--- src/rtl/wasm_pkg.sv ---
// Shared WASM stack-CPU definitions: opcodes, immediate kinds, error codes.
// Used by the fetch/decode front end and by the core.
package wasm_pkg;

    localparam logic [7:0] OP_UNREACHABLE = 8'h00;
    localparam logic [7:0] OP_BLOCK       = 8'h02;
    localparam logic [7:0] OP_LOOP        = 8'h03;
    localparam logic [7:0] OP_IF          = 8'h04;
    localparam logic [7:0] OP_END         = 8'h0B;
    localparam logic [7:0] OP_BR          = 8'h0C;
    localparam logic [7:0] OP_BR_IF       = 8'h0D;
    localparam logic [7:0] OP_CALL        = 8'h10;
    localparam logic [7:0] OP_DROP        = 8'h1A;
    localparam logic [7:0] OP_LOCAL_GET   = 8'h20;
    localparam logic [7:0] OP_GLOBAL_SET  = 8'h24;
    localparam logic [7:0] OP_I32_CONST   = 8'h41;
    localparam logic [7:0] OP_I64_CONST   = 8'h42;
    localparam logic [7:0] OP_NUM_FIRST   = 8'h45;
    localparam logic [7:0] OP_NUM_LAST    = 8'hC4;

    localparam logic [1:0] ERR_NONE = 2'd0;
    localparam logic [1:0] ERR_LEN  = 2'd1;
    localparam logic [1:0] ERR_OVF  = 2'd2;
    localparam logic [1:0] ERR_OPC  = 2'd3;

    typedef enum logic [2:0] {
        IMM_KIND_NONE,
        IMM_KIND_U32,
        IMM_KIND_S32,
        IMM_KIND_S64,
        IMM_KIND_BT,
        IMM_KIND_UNK
    } imm_kind_e;

    typedef enum logic [2:0] {
        S_IDLE,
        S_OP_REQ,
        S_OP_REL,
        S_IMM_REQ,
        S_IMM_REL,
        S_DONE,
        S_ERR
    } fd_state_e;

    function automatic imm_kind_e imm_kind(input logic [7:0] op);
        imm_kind_e k;
        unique case (1'b1)
            op == OP_UNREACHABLE,
            op == OP_END,
            op == OP_DROP,
            (op >= OP_NUM_FIRST && op <= OP_NUM_LAST):
                k = IMM_KIND_NONE;
            op == OP_BR,
            op == OP_BR_IF,
            op == OP_CALL,
            (op >= OP_LOCAL_GET && op <= OP_GLOBAL_SET):
                k = IMM_KIND_U32;
            op == OP_I32_CONST:
                k = IMM_KIND_S32;
            op == OP_I64_CONST:
                k = IMM_KIND_S64;
            (op >= OP_BLOCK && op <= OP_IF):
                k = IMM_KIND_BT;
            default:
                k = IMM_KIND_UNK;
        endcase
        return k;
    endfunction

endpackage

--- src/rtl/wasm_fetch_decode_leb128_accum.sv ---
// LEB128 accumulator: folds one byte per byte_valid into value, tracking
// length, termination and final-byte range checks.
module leb128_accum #(
    parameter int IMM_W  = 64,
    parameter bit STRICT = 1'b1
) (
    input  logic             clk,
    input  logic             rst,
    input  logic             clear,
    input  logic             byte_valid,
    input  logic [7:0]       byte_in,
    input  logic             is_signed,
    input  logic [3:0]       max_bytes,
    output logic [IMM_W-1:0] value,
    output logic [3:0]       count,
    output logic             last,
    output logic             err_len,
    output logic             err_ovf
);

    logic [IMM_W-1:0] value_q, value_d;
    logic [3:0]       count_q, count_d;
    logic             last_q, last_d;
    logic             err_len_q, err_len_d;
    logic             err_ovf_q, err_ovf_d;

    logic [IMM_W-1:0] fill;
    logic             fin, at_max, bad_top;
    int               shamt, nbits;

    always_comb begin
        value_d   = value_q;
        count_d   = count_q;
        last_d    = last_q;
        err_len_d = err_len_q;
        err_ovf_d = err_ovf_q;
        shamt     = 7 * int'(count_q);
        nbits     = shamt + 7;
        fin       = ~byte_in[7];
        at_max    = (count_q + 4'd1) == max_bytes;
        fill      = '0;
        // payload bits of the final byte that fall outside the target width
        if (max_bytes == 4'd10)
            bad_top = is_signed ? (byte_in[6:1] != {6{byte_in[0]}})
                                : (byte_in[6:1] != 6'd0);
        else
            bad_top = is_signed ? (byte_in[6:3] != {4{byte_in[3]}})
                                : (byte_in[6:4] != 3'd0);
        if (is_signed && fin && byte_in[6] && nbits < IMM_W)
            fill = {IMM_W{1'b1}} << nbits;
        if (clear) begin
            value_d   = '0;
            count_d   = '0;
            last_d    = 1'b0;
            err_len_d = 1'b0;
            err_ovf_d = 1'b0;
        end else if (byte_valid) begin
            value_d   = value_q | (IMM_W'(byte_in[6:0]) << shamt) | fill;
            count_d   = count_q + 4'd1;
            last_d    = fin;
            err_len_d = ~fin & at_max;
            err_ovf_d = STRICT & fin & at_max & bad_top;
        end
    end

    always_ff @(posedge clk) begin
        if (rst) begin
            value_q   <= '0;
            count_q   <= '0;
            last_q    <= 1'b0;
            err_len_q <= 1'b0;
            err_ovf_q <= 1'b0;
        end else begin
            value_q   <= value_d;
            count_q   <= count_d;
            last_q    <= last_d;
            err_len_q <= err_len_d;
            err_ovf_q <= err_ovf_d;
        end
    end

    assign value   = value_q;
    assign count   = count_q;
    assign last    = last_q;
    assign err_len = err_len_q;
    assign err_ovf = err_ovf_q;

endmodule

--- src/rtl/wasm_fetch_decode.sv ---
// WASM fetch/decode front end: fetches an opcode and its immediate
// byte by byte over a req/release memory handshake.
module wasm_fetch_decode
    import wasm_pkg::*;
#(
    parameter int ADDR_W = 32,
    parameter int IMM_W  = 64,
    parameter bit STRICT = 1'b1
) (
    input  logic              clk,
    input  logic              rst,
    input  logic              start,
    input  logic [ADDR_W-1:0] start_pc,
    output logic              busy,
    output logic              done,
    output logic [7:0]        opcode,
    output logic [IMM_W-1:0]  imm,
    output logic [3:0]        imm_bytes,
    output logic [ADDR_W-1:0] next_pc,
    output logic              error,
    output logic [1:0]        err_code,
    output logic [ADDR_W-1:0] mem_addr,
    output logic              mem_read_en,
    input  logic              mem_ready,
    input  logic [7:0]        mem_data
);

    fd_state_e         state_q, state_d;
    imm_kind_e         kind_q;
    logic [ADDR_W-1:0] pc_q, next_pc_q;
    logic [7:0]        opcode_q, bt_q;
    logic              bt_seen_q, armed_q;
    logic [1:0]        err_code_q;

    logic             capture, imm_err, acc_clear, acc_valid;
    logic [IMM_W-1:0] acc_value;
    logic [3:0]       acc_count;
    logic             acc_last, acc_err_len, acc_err_ovf;

    // a ready left high from a previous beat must drop before it counts
    assign capture   = mem_ready & armed_q;
    assign imm_err   = acc_err_len | acc_err_ovf;
    assign acc_clear = (state_q == S_IDLE) & start;
    assign acc_valid = (state_q == S_IMM_REQ) & capture
                     & (kind_q != IMM_KIND_BT);

    leb128_accum #(
        .IMM_W  (IMM_W),
        .STRICT (STRICT)
    ) u_leb (
        .clk        (clk),
        .rst        (rst),
        .clear      (acc_clear),
        .byte_valid (acc_valid),
        .byte_in    (mem_data),
        .is_signed  ((kind_q == IMM_KIND_S32) | (kind_q == IMM_KIND_S64)),
        .max_bytes  ((kind_q == IMM_KIND_S64) ? 4'd10 : 4'd5),
        .value      (acc_value),
        .count      (acc_count),
        .last       (acc_last),
        .err_len    (acc_err_len),
        .err_ovf    (acc_err_ovf)
    );

    always_ff @(posedge clk) begin
        if (rst) state_q <= S_IDLE;
        else     state_q <= state_d;
    end

    always_comb begin
        state_d = state_q;
        unique case (state_q)
            S_IDLE:    if (start) state_d = S_OP_REQ;
            S_OP_REQ:  if (capture) state_d = S_OP_REL;
            S_OP_REL:
                if (!mem_ready) begin
                    if (kind_q == IMM_KIND_UNK)       state_d = S_ERR;
                    else if (kind_q == IMM_KIND_NONE) state_d = S_DONE;
                    else                              state_d = S_IMM_REQ;
                end
            S_IMM_REQ: if (capture) state_d = S_IMM_REL;
            S_IMM_REL:
                if (!mem_ready) begin
                    if (imm_err)                   state_d = S_ERR;
                    else if (kind_q == IMM_KIND_BT) state_d = S_DONE;
                    else if (acc_last)             state_d = S_DONE;
                    else                           state_d = S_IMM_REQ;
                end
            S_DONE:    state_d = S_IDLE;
            S_ERR:     state_d = S_IDLE;
            default:   state_d = S_IDLE;
        endcase
    end

    always_comb begin
        busy        = 1'b0;
        done        = 1'b0;
        error       = 1'b0;
        mem_read_en = 1'b0;
        unique case (state_q)
            S_OP_REQ, S_IMM_REQ: begin
                busy        = 1'b1;
                mem_read_en = 1'b1;
            end
            S_OP_REL, S_IMM_REL: busy = 1'b1;
            S_DONE:              done = 1'b1;
            S_ERR:               error = 1'b1;
            default: ;
        endcase
    end

    always_ff @(posedge clk) begin
        if (rst) begin
            pc_q       <= '0;
            next_pc_q  <= '0;
            opcode_q   <= '0;
            kind_q     <= IMM_KIND_NONE;
            bt_q       <= '0;
            bt_seen_q  <= 1'b0;
            armed_q    <= 1'b0;
            err_code_q <= ERR_NONE;
        end else begin
            if (acc_clear) begin
                pc_q       <= start_pc;
                opcode_q   <= '0;
                kind_q     <= IMM_KIND_NONE;
                bt_q       <= '0;
                bt_seen_q  <= 1'b0;
                err_code_q <= ERR_NONE;
                armed_q    <= ~mem_ready;
            end
            if (mem_read_en && !mem_ready) armed_q <= 1'b1;
            if (mem_read_en && capture)    armed_q <= 1'b0;
            if (state_q == S_OP_REQ && capture) begin
                opcode_q <= mem_data;
                kind_q   <= imm_kind(mem_data);
            end
            if (state_q == S_IMM_REQ && capture && kind_q == IMM_KIND_BT) begin
                bt_q      <= mem_data;
                bt_seen_q <= 1'b1;
            end
            if (state_d == S_IMM_REQ && state_q != S_IMM_REQ) begin
                pc_q    <= pc_q + ADDR_W'(1);
                armed_q <= 1'b1;
            end
            if (state_d == S_DONE)
                next_pc_q <= pc_q + ADDR_W'(1);
            if (state_d == S_ERR) begin
                next_pc_q <= pc_q;
                if (kind_q == IMM_KIND_UNK) err_code_q <= ERR_OPC;
                else if (acc_err_len)       err_code_q <= ERR_LEN;
                else                        err_code_q <= ERR_OVF;
            end
        end
    end

    assign mem_addr  = pc_q;
    assign opcode    = opcode_q;
    assign next_pc   = next_pc_q;
    assign err_code  = err_code_q;
    assign imm       = (kind_q == IMM_KIND_BT) ? IMM_W'(bt_q) : acc_value;
    assign imm_bytes = (kind_q == IMM_KIND_BT) ? {3'b000, bt_seen_q}
                                               : acc_count;

endmodule

--- config.mk ---
export PLATFORM = ihp-sg13g2
export DESIGN_NAME = wasm_fetch_decode
export DESIGN_NICKNAME = d
export VERILOG_FILES = /design/src/rtl/wasm_pkg.sv /design/src/rtl/wasm_fetch_decode_leb128_accum.sv /design/src/rtl/wasm_fetch_decode.sv
export SDC_FILE = /design/constraint.sdc
export NUM_CORES = 1
export LEC_CHECK = 0
export BUFFER_PORTS_ARGS = -buffer_cell sg13g2_buf_4
export CAP_MARGIN = 30
export CELL_PAD_IN_SITES_DETAIL_PLACEMENT = 1
export CELL_PAD_IN_SITES_GLOBAL_PLACEMENT = 1
export CORE_MARGIN = 20
export CORE_UTILIZATION = 38
export CTS_CLUSTER_SIZE = 4
export DETAILED_ROUTE_END_ITERATION = 8
export GPL_TIMING_DRIVEN = 0
export MAX_ROUTING_LAYER = Metal4
export PLACE_DENSITY_LB_ADDON = 0.3
export SETUP_SLACK_MARGIN = 0.02
export SLEW_MARGIN = 20
export SYNTH_ARGS = -nofsm -noshare
export SYNTH_HDL_FRONTEND = slang
export SYNTH_SLANG_ARGS = --single-unit
--- constraint.sdc ---
create_clock -name clk -period 4.2 [get_ports clk]
set_clock_uncertainty 0.05 [all_clocks]
set_input_delay 0.63 -clock clk [delete_from_list [all_inputs] [get_ports clk]]
set_output_delay 0.63 -clock clk [all_outputs]
set_load 0.01 [all_outputs]
# Word level (Yosys, flattened, before mapping)

Cells that the tools add are included.

Flip-flop bits (word level): 161
Input port bits: 44
Output and inout port bits: 146
Word-level logic and storage cells: 137

$add $sub $neg: 3
$mul: 1
Magnitude comparators: 7
Equality and inequality tests: 26
Shift operators: 2
Multiplexer cells: 42
Bitwise logic cells: 13
Reductions and logical operators: 29

Operators by type and width:

| cell                     | count |
|---|---|
| $mux W32                 | 4 |
| $mux W64                 | 2 |
| $or A64 B64 Y64          | 2 |
| $shl A64 B32 Y64 const A | 1 |
| $shl A7 B32 Y64          | 1 |
| $mux W3                  | 12 |
| $add A32 B1 Y32 const B  | 1 |
| $add A32 B4 Y32 const B  | 1 |
| $lt A32 B8 Y1 const B    | 1 |
| $pmux W3 S5              | 2 |
| $eq A8 B4 Y1 const B     | 3 |
| $mux W8                  | 3 |
| $eq A3 B3 Y1 const B     | 7 |
| $eq A8 B5 Y1 const B     | 2 |
| $eq A8 B7 Y1 const B     | 2 |
| $eq A3 B2 Y1 const B     | 5 |
| $mux W1                  | 13 |
| $logic_and A1 B1 Y1      | 12 |
| $reduce_or A4 Y1         | 3 |
| $reduce_bool A2 Y1       | 5 |
| $ge A8 B2 Y1 const B     | 1 |
| $ge A8 B6 Y1 const B     | 1 |
| $ge A8 B7 Y1 const B     | 1 |
| $le A8 B3 Y1 const B     | 1 |
| 23 further kinds         | 37 |

# Depth between registers and ports, before layout

Gate-level depths: netlist (run 1).

Depth in word-level cells: 8
Depth in mapped cells: 13
Gate-level depth less buffers: 8

# By module

A second synthesis (run 1) with hierarchy kept.

Cells, all modules: 1159
Area, all modules: 17389.8 µm²

By module, submodules not included:

| module            | times used | cells each | area each (µm²) | sequential area each (µm²) |
|---|---|---|---|---|
| wasm_fetch_decode | 1          | 787        | 11097.4         | 4409.0 |
| leb128_accum      | 1          | 372        | 6292.3          | 3478.2 |

# Worst setup path before layout (run 1)

OpenSTA, ideal clock, no wires.

Kind: input to register
Start: input port mem_ready
End: register armed_q
Arrival time: 1.631 ns
Slack: 2.392 ns
Stages on the path: 11
Path buffers: 4
Cell sequence: nand2_1 -> a22oi_1 -> and3_1 -> buf_2 -> a21oi_1 -> buf_4 -> nor2_1 -> buf_4 -> buf_2 -> nand3_1 -> a21oi_1

Longest elaborated chain between the ends: 6
Elaborated cells on any way between the ends: 17
Those cells by class: eq/ne (1); mux (9); bitwise (2); reduce/logical (5)

RTL lines:

| element                                                 | line                                             | text |
|---|---|---|
| start: declaration                                      | wasm_fetch_decode.sv:24                          | `input logic mem_ready,` |
| $and A1 B1 Y1                                           | wasm_fetch_decode.sv:41                          | `assign capture = mem_ready & armed_q;` |
| $mux W3 (on tied branches)                              | wasm_fetch_decode.sv:81, wasm_fetch_decode.sv:74 |  |
| $pmux W3 S5                                             | wasm_fetch_decode.sv:72                          | `unique case (state_q)` |
| $eq A3 B2 Y1                                            | wasm_fetch_decode.sv:142                         | `if (state_d == S_IMM_REQ && state_q != S_IMM_REQ) begin` |
| $logic_and A1 B1 Y1                                     | wasm_fetch_decode.sv:142                         |  |
| $reduce_bool A4 Y1 (no line) or $mux W1 (tied branches) | -                                                |  |
| end signal: assignment                                  | wasm_fetch_decode.sv:130                         | `armed_q <= ~mem_ready;` |
| end: declaration                                        | wasm_fetch_decode.sv:32                          | `logic bt_seen_q, armed_q;` |

Several ways; a longest one is shown, not always the timed one. The select of a mux whose other input is x is not followed.
A chain may end at the register's enable or synchronous reset.

# Final worst setup path (run 1)

Start: register kind_q[0]
End: output port imm[7]

Longest elaborated chain between the ends: 2

RTL lines:

| element                  | line                     | text |
|---|---|---|
| start: declaration       | wasm_fetch_decode.sv:29  | `imm_kind_e kind_q;` |
| start signal: assignment | wasm_fetch_decode.sv:136 | `kind_q <= imm_kind(mem_data);` |
| $eq A3 B3 Y1             | wasm_fetch_decode.sv:161 | `assign imm = (kind_q == IMM_KIND_BT) ? IMM_W'(bt_q) : acc_value;` |
| $mux W64                 | wasm_fetch_decode.sv:161 |  |
| end: declaration         | wasm_fetch_decode.sv:17  | `output logic [IMM_W-1:0] imm,` |

No other way between the ends.

==> run_results.csv, run 1 <==
group,metric,value,unit
floorplan,start_util,38.96,%
cts,cts_buffer_depth,3,
global_routing,track_usage,15.27,%
timing,slew_headroom,79.68,%
floorplan,die-area,63840,µm²
floorplan,die_h,252.7,µm
worst_setup_path,crit_fanout,8,
worst_setup_path,cp.arrival,2160,ps
floorplan,io_pins,190,
cts,clkSinkCount,161,
global_routing,grt_pass1_wl,80170,µm
place,place_inst,1583,
timing,timing.setup.tns,0,ps
yosys,synth.avg_cell_area,14.88,µm²
place,dpl.hpwl,43290,µm
timing,setup_violations,0,
place,port-buffer-count,185,
routing,vias,9961,
timing,worst_pin_slew,509.6,ps
routing,postRouteAntennaNets,0,
layout,fin_nets,1678,
yosys,synthTopCellsByCount,"dfrbpq_1 (161), nor2_1 (149), a21oi_1 (147), buf_1 (90), and2_1 (78)",
routing,route.detailed.drc,0,
yosys,ys_seq_elements,161,
cts,cts_resized,0,
routing,drtIter0Drc,619,
routing,postRouteWirelength,54030,µm
worst_setup_path,critPathKind,"reg -> out",
cts,htreeDepth,5,
floorplan,tap_cells,0,
routing,routed_via_density,6.100,
cts,clk-insertion-delay-late,380,ps
status,status,"complete, but fails checks",
worst_setup_path,startpoint,"kind_q[0]$_SDFFE_PP0P_",
power,p_per_area,178.9,nW/µm²
layout,seq_area,7887,µm²
cts,root_buffer,"buf_8",
yosys,synth_warnings,1,
layout,utilization,52.47,%
yosys,ys_types,36,
worst_setup_path,worstPathRequired,3520,ps
layout,stdcell_count,1633,
worst_setup_path,critPathLaunchType,"register",
floorplan,die_w,252.7,µm
yosys,synth.most_common_cell,"dfrbpq_1",
yosys,ys_seq_area_share,45.90,%
job,drv_cap,0,
yosys,synth_area_leaders,"dfrbpq_1 (46%), a21oi_1 (7.8%), nor2_1 (6.3%), a21o_1 (4.6%), and2_1 (4.1%)",
place,placed_area,21630,µm²
status,violations,"max-fanout violations",
routing,wl_per_cell,33.09,µm
layout,postLayoutCellArea,23140,µm²
timing,max_freq,0.3524,GHz
global_routing,grt_max_degree,17,
timing,finalHoldViolations,0,
yosys,yosysTopAreaCellShare,45.90,%
timing,post-route-period-util,67.56,%
cts,postCtsSetupBuffers,0,
cts,cts_buffers,49,
timing,rsz0062_at_grt,"no",
min_path,min_path_type,"reg -> reg",
floorplan,coreArea,44110,µm²
floorplan,rows,55,
layout,multi_input_area,7925,µm²
place,gp_congestion,0.6771,
global_routing,grt_overflow,0,
min_path,worstHoldStart,"u_leb.value[59]$_SDFFE_PP0P_",
yosys,yosysTopAreaCell,"dfrbpq_1",
worst_setup_path,crit_path_end_kind,"output pin",
layout,n_antenna_cell,0,
cts,hold_buffers,0,
layout,num-fill-cells,3079,
timing,drv_fanout,1,
yosys,ys.flop_type,"dfrbpq_1",
cts,tritoncts,"built",
global_routing,grt_pass1_vias,10200,
worst_setup_path,r2r-start,"kind_q[0]$_SDFFE_PP0P_",
layout,drive_gt1_share,17.15,%
timing,report.final.slew_viol_count,0,
global_routing,antenna_found_initial,0,
power,power_leakage,1301,nW
timing,min_period,2838,ps
layout,area_delta_synth_final,34.67,%
power,peakVddDrop,5.955,mV
yosys,postSynthCellCount,1155,
cts,clkSlewWorstSetupHoldPaths,30,ps
routing,drtPass1Iterations,5,
yosys,synth_area,17190,µm²
area by class of cell:
type / instances / share of cell area, %
Clock buffer: 49 / 6.499
Tie cell: 161 / 5.049
Inverter: 42 / 0.9878
Clock inverter: 1 / 0.02352
Buffer: 128 / 4.915
Sequential cell: 161 / 34.08
Timing Repair Buffer: 268 / 14.21
Multi-Input combinational cell: 823 / 34.24
power breakdown:
| part | total (mW) | internal (mW) | switching (mW) |
|---|---|---|---|
| combinational | 0.332 | 0.120 | 0.212 |
| sequential | 2.12 | 2.11 | 0.0148 |
| clock | 1.69 | 1.13 | 0.554 |
flip-flops by register name, indices dropped and copies added, names as in the netlist:
signal and cells:
err_code 2, u_leb.value 64, u_leb.err_ovf 1, armed_q 1, mem_addr 32, bt_q 8
u_leb.last 1, u_leb.count 4, opcode 8, u_leb.err_len 1, bt_seen_q 1, state_q 3
kind_q 3, next_pc 32
cells by family (layout without fill, tap and decap cells):
kind of cell	count (synthesis)	after routing	share of synthesized area, %
and+or+nand+nor	452	452	22.79
AOI/OAI and AO/OA	346	346	20.92
buffers and inverters	170	488	7.951
DFF	161	161	45.90
muxes	14	14	1.478
xor gates and xnor gates	11	11	0.9292
other	1	161	0.04223
path summary, 6_finish.rpt:
kind / depth (start not counted) / slack [ps] / endpoint
min: 2 / 230 / u_leb.value[59]$_SDFFE_PP0P_
max: 10 / 1360 / imm[7]
max reg2reg: 15 / 1750 / mem_addr[28]$_SDFFE_PP0P_
min reg2reg: 2 / 230 / u_leb.value[59]$_SDFFE_PP0P_
placed cells by master (no fill, tap or decap), drive strengths merged:
| cell | Yosys | routed |
|---|---|---|
| buf | 126 | 443 |
| dfrbpq | 161 | 161 |
| tiehi | 1 | 161 |
| nor2 | 149 | 149 |
| a21oi | 149 | 149 |
| and2 | 78 | 78 |
| nand2 | 64 | 64 |
| a21o | 62 | 62 |
| o21ai | 61 | 61 |
| a22oi | 50 | 50 |
| inv | 42 | 43 |
| nand3 | 34 | 34 |
| nor3 | 33 | 33 |
| a221oi | 24 | 24 |
| nand2b | 20 | 20 |
| nand4 | 16 | 16 |
| nor4 | 16 | 16 |
| mux2 | 14 | 14 |
| nor2b | 14 | 14 |
| or2 | 11 | 11 |
| xnor2 | 6 | 6 |
| and3 | 6 | 6 |
| xor2 | 5 | 5 |
| nand3b | 4 | 4 |
| and4 | 3 | 3 |
| or4 | 2 | 2 |
| or3 | 2 | 2 |
| dlygate4sd2 | 1 | 1 |
| dlygate4sd1 | 1 | 1 |
metal layers:
metal,wire length (µm),part of all wire (%),GRT usage [%],up-vias
Metal2,29900,55,29.86,4725
Metal5,0,0,-,-
Metal1,-,-,-,4920
Metal3,21470,40,15.22,316
Metal4,2659,4.9,0.7573,0
per-stage QoR:
step | hold slack, ps | power [mW] | setup WS (ps)
6_report | 230.8 | 4.142 | 1362
3_5_place_dp | 225.2 | 2.469 | 1600
3_3_place_gp | 219.7 | 2.436 | 2014
2_1_floorplan | 210.6 | 2.309 | 2392
5_1_grt | 242.5 | 4.243 | 1215
4_1_cts | 233.8 | 4.144 | 1349
critical path, cell delays in order, from the launching register on:
cell	delay, ps
dfrbpq_1	170
buf_2	90
buf_1	180
or2_1	120
buf_1	90
buf_1	140
buf_1	280
buf_1	190
buf_1	210
mux2_1	230
buf_4	90
Power figures use the tool's default switching activity.
==> run 2: changes to the inputs <==
--- a/config.mk
+++ b/config.mk
@@ -5,6 +5,7 @@
 export SDC_FILE = /design/constraint.sdc
 export NUM_CORES = 1
 export LEC_CHECK = 0
+export ABC_AREA = 1
 export BUFFER_PORTS_ARGS = -buffer_cell sg13g2_buf_4
 export CAP_MARGIN = 30
 export CELL_PAD_IN_SITES_DETAIL_PLACEMENT = 1
==> constraint.sdc (replaced) <==
create_clock -name clk -period 2.4 [get_ports clk]
set_clock_uncertainty 0.05 [all_clocks]
set_input_delay 0.36 -clock clk [delete_from_list [all_inputs] [get_ports clk]]
set_output_delay 0.36 -clock clk [all_outputs]
set_load 0.01 [all_outputs]
==> run_results.csv, run 2 <==
group,metric,value,unit
cts,clk-insertion-delay-late,380,ps
worst_setup_path,worst_r2r_endpoint,"mem_addr[24]$_SDFFE_PP0P_",
power,power,7.111,mW
routing,vias,9000,
yosys,synth_area_leaders,"dfrbpq_1 (50%), a21oi_1 (8.5%), nor2_1 (8.0%), o21ai_1 (6.3%), inv_1 (4.8%)",
routing,drtIter0Drc,513,
yosys,yosysTopAreaCellShare,49.68,%
layout,multi_input_area,6637,µm²
floorplan,io_pins,190,
layout,postLayoutCellArea,21960,µm²
floorplan,tap_cells,0,
timing,report.final.slew_viol_count,0,
worst_setup_path,critPathLaunchType,"register",
layout,largest_register_ffs,64,
global_routing,grt_pass1_wl,71780,µm
layout,stdcell_count,1609,
worst_setup_path,cp.arrival,2580,ps
timing,timing.setup.tns,0,ps
yosys,ys_seq_elements,161,
yosys,postSynthCellCount,1121,
routing,metal2_length,25090,µm
power,peakVddDrop,12.34,mV
routing,wl_per_cell,29.89,µm
worst_setup_path,crit_path_end_kind,"register",
min_path,min_path_type,"in -> reg",
power,p_per_area,323.8,nW/µm²
routing,route.detailed.drc,0,
worst_setup_path,crit_fanout,3,
global_routing,antenna_found_initial,0,
layout,drive_gt1_share,16.90,%
global_routing,grt_max_degree,17,
floorplan,rows,53,
cts,tritoncts,"built",
routing,wl_metal3,21950,µm
layout,n_antenna_cell,0,
global_routing,track_usage,14.74,%
timing,post-route-period-util,99.34,%
place,gp_congestion,0.6619,
yosys,ys_seq_area_share,49.68,%
timing,rsz0062_at_grt,"yes",
floorplan,coreArea,40870,µm²
layout,final_common_cell,"buf_4",
yosys,synth.most_common_cell,"nor2_1",
layout,num-fill-cells,2918,
status,violations,"max-fanout violations",
yosys,synthTopCellsByCount,"nor2_1 (175), dfrbpq_1 (161), a21oi_1 (149), inv_1 (139), o21ai_1 (111)",
routing,wl_metal4,1058,µm
place,place_inst,1528,
job,drv_cap,0,
floorplan,die-area,59740,µm²
floorplan,die_h,244.4,µm
yosys,ys_types,28,
routing,postRouteAntennaNets,0,
floorplan,die_w,244.4,µm
timing,worst_pin_slew,371.3,ps
yosys,ys.flop_type,"dfrbpq_1",
place,placed_area,20130,µm²
worst_setup_path,critPathKind,"reg -> reg",
yosys,synth.avg_cell_area,14.16,µm²
timing,drv_fanout,1,
timing,slew_headroom,85.19,%
status,status,"complete, but fails checks",
yosys,synth_warnings,1,
worst_setup_path,r2r_cells,19,
yosys,synth_area,15880,µm²
layout,final_cell_mix,"buf_4 (185), nor2_1 (170), buf_1 (169)",
min_path,whs_path_depth,3,
cts,cts_buffer_depth,3,
min_path,worstHoldStart,"start_pc[26]",
worst_setup_path,r2r_setup_slack,20,ps
cts,cts_buffers,49,
place,port-buffer-count,179,
timing,max_freq,0.4194,GHz
timing,min_period,2384,ps
routing,postRouteWirelength,48100,µm
yosys,yosysTopAreaCell,"dfrbpq_1",
cts,root_buffer,"buf_8",
cts,clkSlewWorstSetupHoldPaths,30,ps
cts,htreeDepth,5,
floorplan,start_util,38.85,%
layout,fin_nets,1653,
routing,drtPass1Iterations,4,
routing,routed_via_density,5.594,
worst_setup_path,r2r-start,"mem_addr[0]$_SDFFE_PP0P_",
place,dpl.hpwl,37900,µm
layout,utilization,53.74,%
timing,setup_violations,0,
layout,area_delta_synth_final,38.32,%
global_routing,grt_pass1_vias,9730,
min_path,worstHoldEndpoint,"mem_addr[26]$_SDFFE_PP0P_",
global_routing,grt_overflow,0,
power,power_leakage,1146,nW
cts,clkSinkCount,161,
layout,seq_area,7893,µm²
timing,finalHoldViolations,0,
worst_setup_path,worstPathRequired,2600,ps
==> run 2: cell types whose count changed after synthesis, sizes merged, moves of 19 or more <==
| cell | change |
|---|---|
| o21ai | +50 |
| a21o | -50 |
| inv | +97 |
| buf | -42 |
| and2 | -72 |
| nand3 | -19 |
| nand2 | +38 |
| nor2 | +26 |
| nor3 | +24 |
==> run 2: where the power goes <==
| part | total, mW | switching (mW) | internal [mW] |
|---|---|---|---|
| Clock | 2.91 | 0.931 | 1.98 |
| Combinational | 0.455 | 0.292 | 0.162 |
| Sequential | 3.74 | 0.0397 | 3.70 |
==> run 2: cells by family (layout without fill, tap and decap cells) <==
| kind of cell | after synthesis | count (layout) | share of synthesized area, % |
|---|---|---|---|
| buffers and inverters | 223 | 551 | 8.846 |
| other | 1 | 161 | 0.04571 |
| muxes | 1 | 1 | 0.1257 |
| AOI/OAI and AO/OA | 330 | 330 | 20.20 |
| and+or+nand+nor | 385 | 385 | 19.28 |
| DFF | 161 | 161 | 49.68 |
| xor gates and xnor gates | 20 | 20 | 1.829 |
==> run 2: per-layer routing <==
metal	vias to the layer above	share of wire (%)	GRT usage [%]
Metal5	-	0	-
Metal4	0	2.2	0.07382
Metal3	157	46	17.48
Metal2	4175	52	25.92
Metal1	4668	-	-
==> run 2: worst max-delay path, stage by stage (launching register included) <==
cell and delay, ps:
dfrbpq_2 200, nand2_2 70, nor3_2 120, nand4_1 180, nor3_2 130, nand4_1 130
buf_2 130, nor3_2 110, nand4_1 110, buf_2 110, nor3_2 90, buf_1 100
buf_1 60, buf_1 100, nand2_1 100, inv_1 70, nand2_1 90, xnor2_1 130
o21ai_1 100, a21oi_1 70
==> run 2: worst max-delay path by stage <==
stage                                         from                         to  slack [ps]
after floorplan           mem_addr[0]$_SDFFE_PP0P_  mem_addr[30]$_SDFFE_PP0P_         -60
after global placement    mem_addr[0]$_SDFFE_PP0P_   next_pc[30]$_SDFFE_PP0P_        -610
after detailed placement  mem_addr[1]$_SDFFE_PP0P_  mem_addr[30]$_SDFFE_PP0P_        -710
after CTS                 mem_addr[0]$_SDFFE_PP0P_  mem_addr[30]$_SDFFE_PP0P_         -90
after global routing      mem_addr[0]$_SDFFE_PP0P_  mem_addr[30]$_SDFFE_PP0P_        -140
final                     mem_addr[0]$_SDFFE_PP0P_  mem_addr[24]$_SDFFE_PP0P_          20
==> run 2: final cells by class <==
| type | instances | share of cell area [%] |
|---|---|---|
| Buffer | 83 | 2.842 |
| Clock buffer | 50 | 6.882 |
| Clock inverter | 1 | 0.02479 |
| Inverter | 139 | 3.503 |
| Multi-Input combinational cell | 736 | 30.22 |
| Sequential cell | 161 | 35.94 |
| Tie cell | 161 | 5.321 |
| Timing Repair Buffer | 278 | 15.27 |
==> run 2: what timing repair did <==
action | 4_1_cts | 5_1_grt
setup buffers | 32 | 5
endpoints found under the hold margin | 0 | 0
endpoints found under the setup margin | 42 | 54
gates resized for setup | 16 | 16
hold buffers | 0 | 0
pin swaps | 13 | 11
==> run 2: per-stage QoR <==
stage                     hold slack, ps  worst slack [ps]
after global placement             221.9            -606.7
after global routing               92.16            -142.9
after floorplan                    211.8            -63.64
after CTS                          94.35            -88.69
final                              121.1             15.80
after detailed placement           224.7            -709.8
==> run 3: changes to the inputs <==
--- a/config.mk
+++ b/config.mk
@@ -10,9 +10,10 @@
 export CAP_MARGIN = 30
 export CELL_PAD_IN_SITES_DETAIL_PLACEMENT = 1
 export CELL_PAD_IN_SITES_GLOBAL_PLACEMENT = 1
+export CORE_ASPECT_RATIO = 0.8
 export CORE_MARGIN = 20
 export CORE_UTILIZATION = 38
-export CTS_CLUSTER_SIZE = 4
+export CTS_CLUSTER_SIZE = 7
 export DETAILED_ROUTE_END_ITERATION = 8
 export GPL_TIMING_DRIVEN = 0
 export MAX_ROUTING_LAYER = Metal4
==> constraint.sdc (replaced) <==
create_clock -name clk -period 2.45 [get_ports clk]
set_clock_uncertainty 0.05 [all_clocks]
set_input_delay 0.3675 -clock clk [delete_from_list [all_inputs] [get_ports clk]]
set_output_delay 0.3675 -clock clk [all_outputs]
set_load 0.01 [all_outputs]
==> run_results.csv, run 3 (same netlist as run 2, synthesis figures left out) <==
group,metric,value,unit
routing,routed_via_density,5.593,
layout,area_delta_synth_final,38.10,%
layout,drive_gt1_share,16.45,%
job,drv_cap,0,
floorplan,start_util,39.20,%
worst_setup_path,cp.arrival,2670,ps
place,placed_area,20130,µm²
routing,drtPass1Iterations,4,
worst_setup_path,crit_fanout,4,
power,peakVddDrop,6.645,mV
timing,slew_headroom,86.10,%
global_routing,grt_overflow,0,
timing,setup_slack,-22.81,ps
layout,final_common_cell,"buf_4",
cts,clkSinkCount,161,
layout,stdcell_count,1611,
routing,vias,9011,
timing,setup_violations,2,
routing,route.detailed.drc,0,
layout,n_antenna_cell,0,
timing,worst_pin_slew,348.6,ps
cts,cts_buffers,49,
place,port-buffer-count,179,
routing,wl_per_cell,30.11,µm
cts,clk-insertion-delay-late,370,ps
layout,postLayoutCellArea,21930,µm²
layout,largest_register_ffs,64,
timing,min_period,2473,ps
place,gp_congestion,0.6709,
floorplan,rows,47,
place,place_inst,1528,
timing,drv_fanout,1,
worst_setup_path,critPathLaunchType,"register",
floorplan,io_pins,190,
floorplan,coreArea,40510,µm²
global_routing,track_usage,14.60,%
floorplan,die_w,268.5,µm
cts,clkSlewWorstSetupHoldPaths,30,ps
global_routing,grt_max_degree,17,
timing,rsz0062_at_grt,"yes",
timing,finalHoldViolations,0,
cts,hold_buffers,0,
layout,utilization,54.13,%
timing,report.final.slew_viol_count,0,
routing,postRouteWirelength,48500,µm
status,status,"complete, but fails checks",
power,power_leakage,1130,nW
timing,hold_ws,139.8,ps
global_routing,grt_pass1_wl,71900,µm
floorplan,die_h,222.8,µm
cts,cts_buffer_depth,3,
min_path,min_path_type,"in -> reg",
floorplan,tap_cells,0,
status,violations,"max-fanout violations, negative setup slack",
layout,fin_nets,1655,
global_routing,antenna_found_initial,0,
cts,tritoncts,"built",
timing,post-route-period-util,100.9,%
power,p_per_area,318.2,nW/µm²
global_routing,grt_pass1_vias,9620,
cts,htreeDepth,5,
worst_setup_path,critPathKind,"reg -> reg",
floorplan,die-area,59840,µm²
routing,drtIter0Drc,370,
worst_setup_path,crit_path_end_kind,"register",
timing,max_freq,0.4044,GHz
worst_setup_path,worstPathRequired,2650,ps
routing,postRouteAntennaNets,0,
cts,root_buffer,"buf_8",
layout,final_cell_mix,"buf_4 (183), nor2_1 (172), buf_1 (171)",
place,dpl.hpwl,38820,µm
-- run 3: changes by cell type in the layout (fill, tap and decap cells not counted), moves of 2 or more --
cell,previous run,this run
buf_4,185,183
buf_1,169,171
buf_2,8,10
nor2_1,170,172
nor2_2,5,3
a21oi_2,6,3
a21oi_1,146,149
-- run 3: power by group --
part	switching, mW	internal (mW)
Sequential	0.0390	3.63
Clock	0.921	1.94
Combinational	0.287	0.160
-- run 3: timing repair --
action,4_1_cts,5_1_grt
gates resized for setup,8,14
endpoints found under the setup margin,40,45
setup buffers,25,9
pin swaps,10,13
-- run 3: final cells by class --
type	instances	area, µm²
Sequential cell	161	7893
Inverter	139	763.9
Clock inverter	1	5.443
Buffer	83	624.2
Multi-Input combinational cell	736	6604
Tie cell	161	1168
Fill cell	2866	18580
Timing Repair Buffer	280	3357
Clock buffer	50	1511
-- run 3: path summary, 6_finish.rpt --
check / cells after the start / from / endpoint / slack, ps
worst min register to register: 2 / u_leb.last$_SDFFE_PP0P_ / u_leb.last$_SDFFE_PP0P_ / 230
worst max register to register: 17 / mem_addr[0]$_SDFFE_PP0P_ / next_pc[31]$_SDFFE_PP0P_ / -20
worst min-delay path: 3 / start_pc[26] / mem_addr[26]$_SDFFE_PP0P_ / 140
worst max-delay path: 17 / mem_addr[0]$_SDFFE_PP0P_ / next_pc[31]$_SDFFE_PP0P_ / -20
-- run 3: worst max-delay path, cell delays in order, from the launching register on --
cell	delay, ps
dfrbpq_2	210
nand2_2	60
nor3_2	130
nand4_1	180
nor3_2	150
nand4_1	140
buf_2	130
nor3_2	110
nand4_1	120
buf_2	120
nor3_2	100
nand4_1	140
buf_4	110
nor3_2	130
buf_1	110
nand4_1	130
a21o_1	160
a21oi_2	60
-- run 3: metal layers --
metal	GRT usage [%]	wire length (µm)	vias up
Metal5	-	0	-
Metal4	0.09591	1149	0
Metal2	24.27	24200	4158
Metal3	18.29	23150	177
Metal1	-	-	4676
-- run 3: stage by stage --
step	setup slack (ps)	TNS (ps)	power [mW]
2_1_floorplan	-13.64	-24.00	3.904
3_3_place_gp	-570.7	-8488	4.090
3_5_place_dp	-675.1	-12510	4.127
4_1_cts	-40.37	-107.3	6.983
5_1_grt	-237.1	-2151	7.164
6_report	-22.81	-37.40	6.978
